### src/rtl/seq_booth_mul.sv
// seq_booth_mul: iterative signed/unsigned multiplier, one multiplier bit per clock.
// Valid/ready handshakes on input and output; result is 2*WIDTH bits, exact product.
// Optional macro SEQ_MUL_EARLY_TERM_EN: finish as soon as the remaining multiplier
// bits are all zero (data-dependent latency 1..WIDTH cycles).
module seq_booth_mul #(
  parameter int WIDTH = 32
) (
  input  logic               clk,
  input  logic               rst_n,
  input  logic               in_valid,
  output logic               in_ready,
  input  logic [WIDTH-1:0]   a,
  input  logic [WIDTH-1:0]   b,
  input  logic               signed_mode,
  output logic               out_valid,
  input  logic               out_ready,
  output logic [2*WIDTH-1:0] result,
  output logic               busy
);

  localparam int CNT_W = $clog2(WIDTH) + 1;
  localparam logic [CNT_W-1:0] LAST_IDX = CNT_W'(WIDTH - 1);

  typedef enum logic [1:0] {
    S_IDLE,
    S_BUSY,
    S_DONE
  } state_t;

  state_t             state_q;
  logic [2*WIDTH-1:0] mcand_q, mcand_d;
  logic [WIDTH-1:0]   mplr_q, mplr_d;
  logic [2*WIDTH-1:0] acc_q, acc_d;
  logic [CNT_W-1:0]   cnt_q, cnt_d;
  logic               smode_q;
  logic               in_ready_q;
  logic               busy_q;
  logic               out_valid_q;
  logic [2*WIDTH-1:0] a_ext;
  logic               finish;

  // One iteration step: the multiplicand is kept pre-shifted by the iteration index
  // (mcand_q == Q << i) and the multiplier shifts right so the examined bit is always bit 0.
  always_comb begin
    a_ext   = signed_mode ? {{WIDTH{a[WIDTH-1]}}, a} : {{WIDTH{1'b0}}, a};
    acc_d   = acc_q;
    if (mplr_q[0]) begin
      // the two's-complement sign bit carries negative weight
      if (smode_q && (cnt_q == LAST_IDX)) acc_d = acc_q - mcand_q;
      else                                acc_d = acc_q + mcand_q;
    end
    mcand_d = mcand_q << 1;
    mplr_d  = mplr_q >> 1;
    cnt_d   = cnt_q + CNT_W'(1);
    finish  = (cnt_q == LAST_IDX);
`ifdef SEQ_MUL_EARLY_TERM_EN
    // bits above the current one are all zero: nothing left to add
    finish  = finish | (mplr_q[WIDTH-1:1] == '0);
`endif
  end

  // Control FSM with registered handshake outputs and datapath registers.
  always_ff @(posedge clk) begin
    if (!rst_n) begin
      state_q     <= S_IDLE;
      mcand_q     <= '0;
      mplr_q      <= '0;
      acc_q       <= '0;
      cnt_q       <= '0;
      smode_q     <= 1'b0;
      in_ready_q  <= 1'b1;
      busy_q      <= 1'b0;
      out_valid_q <= 1'b0;
    end else begin
      case (state_q)
        S_IDLE: begin
          if (in_valid && in_ready_q) begin
            mcand_q    <= a_ext;
            mplr_q     <= b;
            smode_q    <= signed_mode;
            acc_q      <= '0;
            cnt_q      <= '0;
            in_ready_q <= 1'b0;
            busy_q     <= 1'b1;
            state_q    <= S_BUSY;
          end
        end
        S_BUSY: begin
          acc_q   <= acc_d;
          mcand_q <= mcand_d;
          mplr_q  <= mplr_d;
          cnt_q   <= cnt_d;
          if (finish) begin
            busy_q      <= 1'b0;
            out_valid_q <= 1'b1;
            state_q     <= S_DONE;
          end
        end
        S_DONE: begin
          if (out_ready) begin
            out_valid_q <= 1'b0;
            in_ready_q  <= 1'b1;
            state_q     <= S_IDLE;
          end
        end
        default: begin
          state_q     <= S_IDLE;
          in_ready_q  <= 1'b1;
          busy_q      <= 1'b0;
          out_valid_q <= 1'b0;
        end
      endcase
    end
  end

  assign in_ready  = in_ready_q;
  assign busy      = busy_q;
  assign out_valid = out_valid_q;
  assign result    = acc_q;

endmodule

### config.mk
export PLATFORM = ihp-sg13g2
export DESIGN_NAME = seq_booth_mul
export DESIGN_NICKNAME = d
export VERILOG_FILES = /design/src/rtl/seq_booth_mul.sv
export SDC_FILE = /design/constraint.sdc
export NUM_CORES = 1
export LEC_CHECK = 0
export ABC_AREA = 1
export BUFFER_PORTS_ARGS = -buffer_cell sg13g2_buf_1
export CORE_UTILIZATION = 40
export CTS_CLUSTER_SIZE = 7
export DETAILED_ROUTE_END_ITERATION = 8
export PLACE_DENSITY = 0.65
export SLEW_MARGIN = 25
export SYNTH_ARGS = -nofsm -noshare
export SYNTH_HDL_FRONTEND = slang
export SYNTH_SLANG_ARGS = --single-unit
### constraint.sdc
create_clock -name clk -period 4.8 [get_ports clk]
set_input_delay 0.48 -clock clk [delete_from_list [all_inputs] [get_ports clk]]
set_output_delay 0.48 -clock clk [all_outputs]
set_load 0.01 [all_outputs]
-- Word level (Yosys, flattened, before mapping)
Cells that the tools add are included.
- multiplexer cells: 24
- bitwise operators: 3
- reduce and logical (&&, ||, !) cells: 11
- equality and inequality tests: 7
- add/sub/neg operators: 3
- operators by type and width (operator ; number):
    2-to-1 mux 64 bit ; 5
    one-hot mux 64 bit (2 select lines) ; 2
    adder 64 bit ; 1
    one-hot mux 32 bit (2 select lines) ; 1
    subtractor 64 bit ; 1
    2-to-1 mux 32 bit ; 1
    AND reduction 3 bit ; 5
    one-hot mux 6 bit (2 select lines) ; 1
    one-hot mux 1 bit (3 select lines) ; 3
    != test 2 bit, second input constant ; 4
    adder 6 x 1 -> 6 bit, second input constant ; 1
    == test 6 x 5 -> 1 bit, second input constant ; 1
    2-to-1 mux 1 bit ; 6
    2-to-1 mux 2 bit ; 3
    2-to-1 mux 6 bit ; 1
    one-hot mux 2 bit (3 select lines) ; 1
    AND reduction 2 bit ; 2
    inverter 1 bit ; 3
    == test 2 x 1 -> 1 bit, second input constant ; 1
    == test 2 bit, second input constant ; 1
    logical AND 1 bit ; 2
    zero test 2 bit ; 1
    nonzero test 2 bit ; 1
- logic and storage cells: 57
- bits in registers: 172
- output and inout port bits: 67

-- Depth between registers and ports, before layout
Gate-level depths: netlist of run 1.
- depth in word-level cells: 5
- mapped depth: 60
- gate-level depth less buffers: 60

-- Worst setup path before layout of run 1
OpenSTA, ideal clock, no wires.
- kind: register to register
- from: register mcand_q[2]
- to: register acc_q[63], in the netlist result[63]
- setup slack: 0.610 ns
- cell stages (with the launch flop): 48
- buffers on the path: 0
- arrival: 4.064 ns
- cell sequence: dfrbpq_1 > inv_4 > nand4_1 > nor2_2 > nand2_2 > nor2_2 > nand3_1 > nor2_2 > nand2_2 > nor2_2 > nand3_1 > nor2_2 > nand2_2 > nor2_2 > nand3_1 > nor2_2 > inv_2 > nor2_2 > [12 not listed] > nand3_1 > nand2b_2 > inv_4 > nand2_2 > nor2_2 > nand3_1 > nor3_2 > nand4_1 > nand2_2 > o21ai_1 > xnor2_1 > xor2_1 > inv_4 > nor3_2 > nand2_1 > nand3_1 > nand3_1 > a21oi_1
- longest elaborated chain between the ends: 4
- elaborated cells between the ends (all ways): 5
- those cells by class: add/sub (2); mux (3)
- ends and longest elaborated chain (item ; line ; source):
    from (decl) ; 31 ; logic [2*WIDTH-1:0] mcand_q, mcand_d;
    from (signal assigned) ; 78 ; mcand_q <= a_ext;
    from (signal assigned) ; 90 ; mcand_q <= mcand_d;
    adder 64 bit / subtractor 64 bit (equally long branches) ; 50, 49 ;
    2-to-1 mux 64 bit (*) ; 49 ; if (smode_q && (cnt_q == LAST_IDX)) acc_d = acc_q - mcand_q;
    2-to-1 mux 64 bit (*) ; 47 ; if (mplr_q[0]) begin
    one-hot mux 64 bit (2 select lines) (*) ; 75 ; case (state_q)
    to (signal assigned) ; 68 ; acc_q <= '0;
    to (signal assigned) ; 81 ; acc_q <= '0;
    to (signal assigned) ; 89 ; acc_q <= acc_d;
    to (decl) ; 33 ; logic [2*WIDTH-1:0] acc_q, acc_d;
Mark *: on every way between the ends. The rest lies on a longest branch, timed or not. The select of a mux whose other input is x is not followed.
A chain may end at the register's enable or synchronous reset.

-- Worst setup path in the final report of run 1
- from: register mcand_q[3]
- to: register acc_q[63], in the netlist result[63]
Same word-level chain as after synthesis.

==> impl_metrics.toml, run 1 <==
[run_status]
run_status = "complete, but fails checks"
failed_checks = "max-fanout violations, negative setup slack"

[floorplanning]
die_w_um = 268
num_rows = 61
top_level_ports = 136
taps = 0
die-height_um = 268
design.die.area_um2 = 71900
placeableCoreArea_um2 = 53700
initial_core_util = 0.405

[layout]
nNetsFinal = 2243
layout.core_utilization = 0.489
drive_above_1_share = 0.0705
final_cells = 2184
finish.instance_area_um2 = 26300
area_growth_syn_to_layout_pct = 20.7
antenna_cells_inserted = 0

[synthesis]
synth-xor-area-share = 0.0654
synthesis.instances = 1739
yosys.area_share.simple = 0.277
seq_area_frac_synth = 0.387
mappedNetlistArea_um2 = 21700
synth.ff_latch_count = 172
synth_comb_area_leader = "simple AND/OR/NAND/NOR gates"
synth_cell_types = 31
post_synth.cell_area_avg_um2 = 12.5
synth_top_area_share = 0.387
synthMuxAreaShare = 0
synth.largest_area_cell = "sg13g2_dfrbpq_1"
synth_compound_gate_area_share = 0.197
yosys_warnings = 1
synth.top_cells.by_area = "sg13g2_dfrbpq_1 39%, sg13g2_nand2_1 13%, sg13g2_a21oi_1 12%, sg13g2_o21ai_1 7.2%, sg13g2_xnor2_1 5.5%"

[grt]
via_count_of_the_first_global_routing_pass = 11700
wire_length_of_the_first_global_routing_pass_um = 70800
grt-ovfl-total = 0
gr-usage-all-layers = 0.0806
grt_max_degree = 17
grt_antenna_before_repair = 0

[drt]
route.antenna.remaining_nets = 0
avgViaCountPerCell = 5.41
drt_pass1_iterations = 5
route.vias.total = 11800
drtIter0Drc = 664
wl_per_cell_um = 20.1
drc = 0
drt-total-wl_um = 43900

[sta]
timing.setup.tns_ns = -0.0146
worst-slew-pin-transition_ns = 0.410
grt_setup_unrepaired = "true"
final-setup-viol-count = 1
final_period_demand_of_the_worst_path_ns = 4.81
maxSlewHeadroom = 0.837
worst_clock_skew_ns = 0.00725
hold_viol_final = 0
final_max_slew_violation_count = 0
final_critical_path_setup_slack_ns = -0.0146
final.period_utilization = 1.00
drv_fanout = 1
max_freq_mhz = 208

[placement]
globalplace.congestion = 0.511
buffer_ports.inserted = 135
detailed_place.area_um2 = 24300
dp_cells = 2086
hpwlAfterDp_um = 34600
pre_cts_ws_ns = 0.0629

[worst_hold_path]
holdCritPathClass = "reg -> reg"
hold-path-cell-count = 2
hp_start = "cnt_q[4]"
min_to = "cnt_q[4]"

[critical_path]
worst_ep_required_time_ns = 5.04
setup.worst_path.start_class = "register"
critical_path.endpoint_type = "register"
critical_path.slowest_cell = "sg13g2_xor2_1"
worst_ep_arrival_time_ns = 5.06
most_prevalent_standard_cell_on_the_critical_path = "sg13g2_nor2_2"
critical_path_class = "reg -> reg"
r2r_cells = 47
setup.worst_path.start = "mcand_q[3]"
crit_path_max_fanout = 4
worstReg2RegEnd = "result[63]"
worst-r2r-setup-slack_ns = -0.01
slowest_delay_ns = 0.21
reg2reg_from = "mcand_q[3]"

[pwr]
power.density_nw_per_um2 = 168
static-leakage-power_nw = 1810
vdd.ir_drop.worst_mv = 7.90

[clock_tree]
insertion_delay_ns = 0.37
cts_inserted_buffers = 49
sinks_on_the_clock_net = 172
ctsLongestPathBuffers = 3
cts_hold_repair.buffers = 0
ctsHtreeMaxLevel = 5
cts_root_buffer = "sg13g2_buf_8"
cts.clk_slew.worst_paths_ns = 0.03
tritoncts_clock_tree = "built"

[job]
cap_violations = 0
==> area by class of cell <==
| class | instances | area [µm²] |
|---|---|---|
| fillers | 3336 | 27400 |
| multi-input cells | 1312 | 11900 |
| flip-flops and latches | 172 | 8430 |
| repair buffers | 297 | 2170 |
| clock buffers | 49 | 1500 |
| tie cells | 172 | 1250 |
| inverters | 170 | 974 |
| clock inverters | 12 | 65.3 |
==> metrics by stage <==
stage	hold slack, ns	total power, mW
global route	0.311	4.62
finish	0.289	4.41
global placement	0.281	2.89
CTS	0.294	4.42
floorplan	0.264	2.72
detailed placement	0.288	2.91
==> synth_stat cells, drive strengths merged <==
cell and number:
o21ai 172, nand4 6, nand2b 50, xnor2 83
nor3 21, a21o 8, a221oi 1, nand2 406
buf 84, nand3b 9, nor4 1, xor2 15
and2 4, a22oi 4, nor2b 51, dfrbpq 172
tiehi 1, nor2 137, a21oi 282, nand3 56
inv 170, or2 6
==> per-layer routing <==
layer | wire (µm) | up-vias | global-route usage
Metal1 | - | 6463 | -
Metal3 | 19400 | 243 | 0.130
Metal5 | 0 | - | 0
Metal4 | 1380 | 0 | 0.000179
Metal2 | 23000 | 5110 | 0.199
==> power breakdown <==
group	switching, mW	total, mW	internal (mW)
Combinational	0.465	0.723	0.257
Sequential	0.0725	2.19	2.12
Clock	0.498	1.50	0.997
Total	1.04	4.41	3.37
==> state kept, by name, indices dropped and copies added (netlist names), 2 cells and up <==
signal   count
cnt_q        6
mcand_q     64
mplr_q      32
result      64
state_q      2
==> cell families after synthesis <==
kind of cell	Yosys count
and+or+nand+nor	747
AOI/OAI and AO/OA	467
buffers and inverters	254
DFF	172
xor gates and xnor gates	98
other	1
==> layout by cell type (no fill, tap or decap), drive strengths merged <==
cell    instances
or2             6
a221oi          1
a21o            8
nand3b          9
a22oi           4
a21oi         282
and2            4
nand2         406
xnor2          83
o21ai         172
inv           182
nor2b          51
nand3          56
nor3           21
nand2b         50
nor2          137
nor4            1
dfrbpq        172
tiehi         172
xor2           15
buf           346
nand4           6
==> how the worst max path moves through the flow <==
stage / end / slack, ns
after CTS: result[61] / 0.03
after detailed placement: result[63] / 0.06
after global placement: result[63] / 0.21
final: result[63] / -0.01
after global routing: result[63] / -0.46
after floorplan: result[63] / 0.61
==> worst max-delay path: cells and delay by family, from the launching register on <==
family                 cells  cell delay (ns)
buffers and inverters      5             0.20
XOR/XNOR                   2             0.36
AO/OA/AOI/OAI              2             0.16
AND/OR/NAND/NOR           38             3.79
flip-flops                 1             0.19
==> repair_timing <==
action                                  4_1_cts  5_1_grt
gates resized for setup                       0       44
endpoints found under the setup margin        3       16
hold endpoints to repair                      0        0
pin swaps                                     3       39
setup buffers                                 5       34
Note: power is estimated with default switching activity, not from simulation.
==> run 2, diff against run 1 <==
--- a/config.mk
+++ b/config.mk
@@ -11,6 +11,7 @@
 export CTS_CLUSTER_SIZE = 7
 export DETAILED_ROUTE_END_ITERATION = 8
 export PLACE_DENSITY = 0.65
+export SETUP_SLACK_MARGIN = 0.4
 export SLEW_MARGIN = 25
 export SYNTH_ARGS = -nofsm -noshare
 export SYNTH_HDL_FRONTEND = slang
==> run 2 against run 1 <==
The flow still finishes with violations (max-fanout violations, negative setup slack). Cell area up 6.1%. Sequential cell count unchanged. Non-clock buffer count up 163. Hold slack worse by 0.00060 ns. Total power up 2.0%. First-iteration DRC count up 18%. Clock-buffer cell count unchanged. Core utilization up 3.0 points. Critical endpoint is now result[35].
==> impl_metrics.toml, run 2 (synthesized netlist as in run 1, its figures left out) <==
[placement]
globalplace.congestion = 0.511
buffer_ports.inserted = 135
dp_cells = 2086
detailed_place.area_um2 = 24300
hpwlAfterDp_um = 34600

[clock_tree]
cts_hold_repair.buffers = 0
cts_root_buffer = "sg13g2_buf_8"
cts_inserted_buffers = 49
cts.clk_slew.worst_paths_ns = 0.03
insertion_delay_ns = 0.38
sinks_on_the_clock_net = 172
ctsLongestPathBuffers = 3
ctsHtreeMaxLevel = 5
tritoncts_clock_tree = "built"

[floorplanning]
taps = 0
design.die.area_um2 = 71900
die_w_um = 268
initial_core_util = 0.405
top_level_ports = 136
die-height_um = 268
num_rows = 61
placeableCoreArea_um2 = 53700

[worst_hold_path]
holdCritPathClass = "reg -> reg"

[critical_path]
critical_path_buf_inv_count = 27
critical_path.endpoint_type = "register"
setup.worst_path.start_class = "register"
critical_path.slowest_cell = "sg13g2_dfrbpq_2"
most_prevalent_standard_cell_on_the_critical_path = "sg13g2_buf_1"
crit_path_max_fanout = 3
worst_ep_arrival_time_ns = 5.10
worst_ep_required_time_ns = 5.05
timing.critical_path.max_delay_family = "simple AND/OR/NAND/NOR gates"
slowest_delay_ns = 0.20
critical_path_class = "reg -> reg"

[sta]
grt_setup_unrepaired = "true"
final_max_slew_violation_count = 0
worst_clock_skew_ns = 0.00811
drv_fanout = 1
max_freq_mhz = 206
hold_viol_final = 0
final.period_utilization = 1.01
worst-slew-pin-transition_ns = 0.439
maxSlewHeadroom = 0.825
final_critical_path_setup_slack_ns = -0.0547
final_period_demand_of_the_worst_path_ns = 4.85
final-setup-viol-count = 1

[grt]
wire_length_of_the_first_global_routing_pass_um = 75000
grt_antenna_before_repair = 0
gr-usage-all-layers = 0.0852
grt-ovfl-total = 0
grt_max_degree = 17
via_count_of_the_first_global_routing_pass = 12300

[job]
cap_violations = 0

[drt]
route.antenna.remaining_nets = 0
drtIter0Drc = 786
route.vias.total = 12700
wl_per_cell_um = 20.1
drt-total-wl_um = 47200
avgViaCountPerCell = 5.39
drc = 0
drt_pass1_iterations = 5

[run_status]
failed_checks = "max-fanout violations, negative setup slack"
run_status = "complete, but fails checks"

[layout]
nNetsFinal = 2406
finish.instance_area_um2 = 27900
antenna_cells_inserted = 0
area_growth_syn_to_layout_pct = 28.1
final_cells = 2347
final_cell_mix = "441 x sg13g2_buf_1, 307 x sg13g2_nand2_1, 270 x sg13g2_a21oi_1, 172 x sg13g2_o21ai_1, 172 x sg13g2_tiehi"
drive_above_1_share = 0.111
layout_commonest_cell = "sg13g2_buf_1"

[pwr]
static-leakage-power_nw = 1730
power_after_layout_mw = 4.50
power.density_nw_per_um2 = 161
vdd.ir_drop.worst_mv = 8.74
-- run 2: stage by stage --
| stage | hold WS [ns] | utilization | setup WS [ns] | setup TNS, ns |
|---|---|---|---|---|
| after floorplan | 0.264 | - | 0.610 | 0 |
| after global placement | 0.281 | 0.452 | 0.214 | 0 |
| after detailed placement | 0.288 | 0.452 | 0.0629 | 0 |
| after CTS | 0.294 | 0.504 | 0.218 | 0 |
| after global routing | 0.282 | 0.519 | -0.414 | -3.23 |
| final | 0.289 | 0.519 | -0.0547 | -0.0547 |
-- run 2: layer usage --
metal	wire length, µm	track usage	vias up	part of all wire
Metal1	-	-	6782	-
Metal5	12	0	-	0.00025
Metal4	2230	0.00215	2	0.047
Metal2	24900	0.214	5505	0.53
Metal3	20100	0.133	371	0.42
-- run 2: final timing paths --
kind / from / to / slack (ns) / depth (start not counted)
max: mcand_q[2] / result[35] / -0.05 / 58
min: cnt_q[4] / cnt_q[4] / 0.29 / 2
max reg2reg: mcand_q[2] / result[35] / -0.05 / 58
min reg2reg: cnt_q[4] / cnt_q[4] / 0.29 / 2
-- run 2: cell type report --
class | count | area (µm²)
Fill cell | 3228 | 25800
Clock buffer | 49 | 1500
Timing Repair Buffer | 460 | 3420
Sequential cell | 172 | 8430
Tie cell | 172 | 1250
Inverter | 170 | 980
Multi-Input combinational cell | 1312 | 12200
Clock inverter | 12 | 65.3
-- run 2: where the power goes --
part | switching (mW) | internal, mW | total [mW]
registers | 0.0730 | 2.12 | 2.19
clock network | 0.500 | 0.997 | 1.50
logic | 0.506 | 0.303 | 0.809
total | 1.08 | 3.42 | 4.50
-- run 2: what timing repair did --
action | CTS | global route
pin swaps | 40 | 59
resized for setup | 45 | 109
setup buffers | 147 | 53
setup endpoints to repair | 13 | 25
-- run 2: worst reg2reg max path, delay by kind of cell (launching register included) --
family	cells	stage delay, ns
simple gates	28	2.50
buf+inv	27	1.74
flops	1	0.20
xor+xnor	2	0.20
compound gates	1	0.07
==> run 3, diff against run 2 <==
--- a/config.mk
+++ b/config.mk
@@ -8,9 +8,10 @@
 export ABC_AREA = 1
 export BUFFER_PORTS_ARGS = -buffer_cell sg13g2_buf_1
 export CORE_UTILIZATION = 40
-export CTS_CLUSTER_SIZE = 7
+export CTS_CLUSTER_SIZE = 6
 export DETAILED_ROUTE_END_ITERATION = 8
 export PLACE_DENSITY = 0.65
+export REMOVE_ABC_BUFFERS = 1
 export SETUP_SLACK_MARGIN = 0.4
 export SLEW_MARGIN = 25
 export SYNTH_ARGS = -nofsm -noshare
==> run 3 against run 2 <==
The run ends with max-fanout violations unresolved. Combinational power fell by 6.3%. Clock-buffer cell count unchanged. Clock power barely moved. Hold slack lost 0.0063 ns. Sequential cell count did not move. Non-clock buffer count fell by 84. Cell count down 3.6%.
==> impl_metrics.toml, run 3 (synthesized netlist as in run 1, its figures left out) <==
[critical_path]
r2r_cells = 51
crit_path_max_fanout = 3
reg2reg_from = "mcand_q[0]"
setup.worst_path.start = "mcand_q[0]"
setup.worst_path.start_class = "register"
worst-r2r-setup-slack_ns = 0.21
worstReg2RegEnd = "result[61]"
worst_ep_arrival_time_ns = 4.85
most_prevalent_standard_cell_on_the_critical_path = "sg13g2_nor2_2"
critical_path.slowest_cell = "sg13g2_dfrbpq_2"
worst_ep_required_time_ns = 5.06
critical_path_class = "reg -> reg"
critical_path.endpoint_type = "register"
slowest_delay_ns = 0.19
crit_path_end = "result[61]"

[layout]
antenna_cells_inserted = 0
area_growth_syn_to_layout_pct = 24.5
layout_commonest_cell = "sg13g2_buf_1"
drive_above_1_share = 0.0919
final_cell_mix = "371 x sg13g2_buf_1, 343 x sg13g2_nand2_1, 274 x sg13g2_a21oi_1, 172 x sg13g2_o21ai_1, 172 x sg13g2_tiehi"
nNetsFinal = 2322
finish.instance_area_um2 = 27100
final_cells = 2263

[sta]
worst_clock_skew_ns = 0.0273
final_critical_path_setup_slack_ns = 0.209
final.period_utilization = 0.956
fin_hold_ws_ns = 0.282
final-setup-viol-count = 0
max_freq_mhz = 218
maxSlewHeadroom = 0.835
final_period_demand_of_the_worst_path_ns = 4.59
grt_setup_unrepaired = "true"
final_max_slew_violation_count = 0
hold_viol_final = 0
worst-slew-pin-transition_ns = 0.413
drv_fanout = 1

[floorplanning]
taps = 0
die-height_um = 268
initial_core_util = 0.405
die_w_um = 268
num_rows = 61
placeableCoreArea_um2 = 53700
design.die.area_um2 = 71900
top_level_ports = 136

[clock_tree]
ctsLongestPathBuffers = 3
insertion_delay_ns = 0.39
cts_inserted_buffers = 49
cts.clk_slew.worst_paths_ns = 0.03
cts_root_buffer = "sg13g2_buf_8"
tritoncts_clock_tree = "built"
cts_hold_repair.buffers = 0
ctsHtreeMaxLevel = 5
sinks_on_the_clock_net = 172

[grt]
via_count_of_the_first_global_routing_pass = 11900
global_routing_metal2_resource_utilization = 0.200
global_route.usage.metal4 = 0.000538
gr-usage-all-layers = 0.0815
wire_length_of_the_first_global_routing_pass_um = 71900
grt-ovfl-total = 0
global_route.usage.metal3 = 0.132
grt_antenna_before_repair = 0
grt_max_degree = 17
top_usage_layer = "Metal2"

[drt]
route.vias.total = 12200
drtIter0Drc = 546
route.antenna.remaining_nets = 0
drt_pass1_iterations = 5
drc = 0
wl_per_cell_um = 20.2
avgViaCountPerCell = 5.38
drt-total-wl_um = 45600

[placement]
dp_cells = 2076
pre_cts_ws_ns = -0.0781
globalplace.congestion = 0.493
buffer_ports.inserted = 135
detailed_place.area_um2 = 24200
hpwlAfterDp_um = 34500

[pwr]
power.density_nw_per_um2 = 164
static-leakage-power_nw = 1770
vdd.ir_drop.worst_mv = 3.05

[run_status]
run_status = "complete, but fails checks"
failed_checks = "max-fanout violations"

[worst_hold_path]
hold-path-cell-count = 2
holdCritPathClass = "reg -> reg"

[job]
cap_violations = 0
-- run 3: cell count changes in the layout (fill, tap and decap cells not counted), sizes merged --
cell / delta
buf: -84
-- run 3: power breakdown --
group,internal (mW),switching (mW)
Combinational,0.269,0.489
Sequential,2.12,0.0697
Clock,0.997,0.497
Total,3.38,1.06
-- run 3: worst min path at each step --
stage / from / endpoint / slack, ns
final: out_valid / out_valid / 0.28
after global routing: b[31] / mplr_q[31] / 0.28
after CTS: out_valid / out_valid / 0.29
after detailed placement: out_valid / out_valid / 0.28
after global placement: out_valid / out_valid / 0.28
after floorplan: cnt_q[4] / cnt_q[4] / 0.26
-- run 3: timing repair --
action                     4_1_cts  5_1_grt
setup endpoints to repair       12       22
gates resized for setup         38       63
pin swaps                       38       52
setup buffers                   75       51
cloned                           0        0
-- run 3: per-layer routing --
metal	vias up	wire, µm
Metal5	-	0
Metal2	5326	24500
Metal4	0	1240
Metal1	6619	-
Metal3	221	19900
-- run 3: stage by stage --
stage,power [mW],utilization,setup TNS (ns)
after floorplan,2.70,-,-10.95
after global placement,2.89,0.451,0
after detailed placement,2.91,0.451,-0.0781
after CTS,4.44,0.492,0
after global routing,4.64,0.504,-1.92
final,4.44,0.504,0
-- run 3: worst max-delay path: cells and delay by family (launching register included) --
family | cells | cell delay, ns
simple gates | 43 | 3.66
buf+inv | 5 | 0.29
flops | 1 | 0.19
compound gates | 2 | 0.17
xor+xnor | 1 | 0.15
-- run 3: cell type report --
cell class              instances  area (µm²)
clock buffers                  49        1500
clock inverters                12        65.3
fillers                      3301       26600
inverters                     170         982
multi-input cells            1312       12100
flip-flops and latches        172        8430
tie cells                     172        1250
repair buffers                376        2760
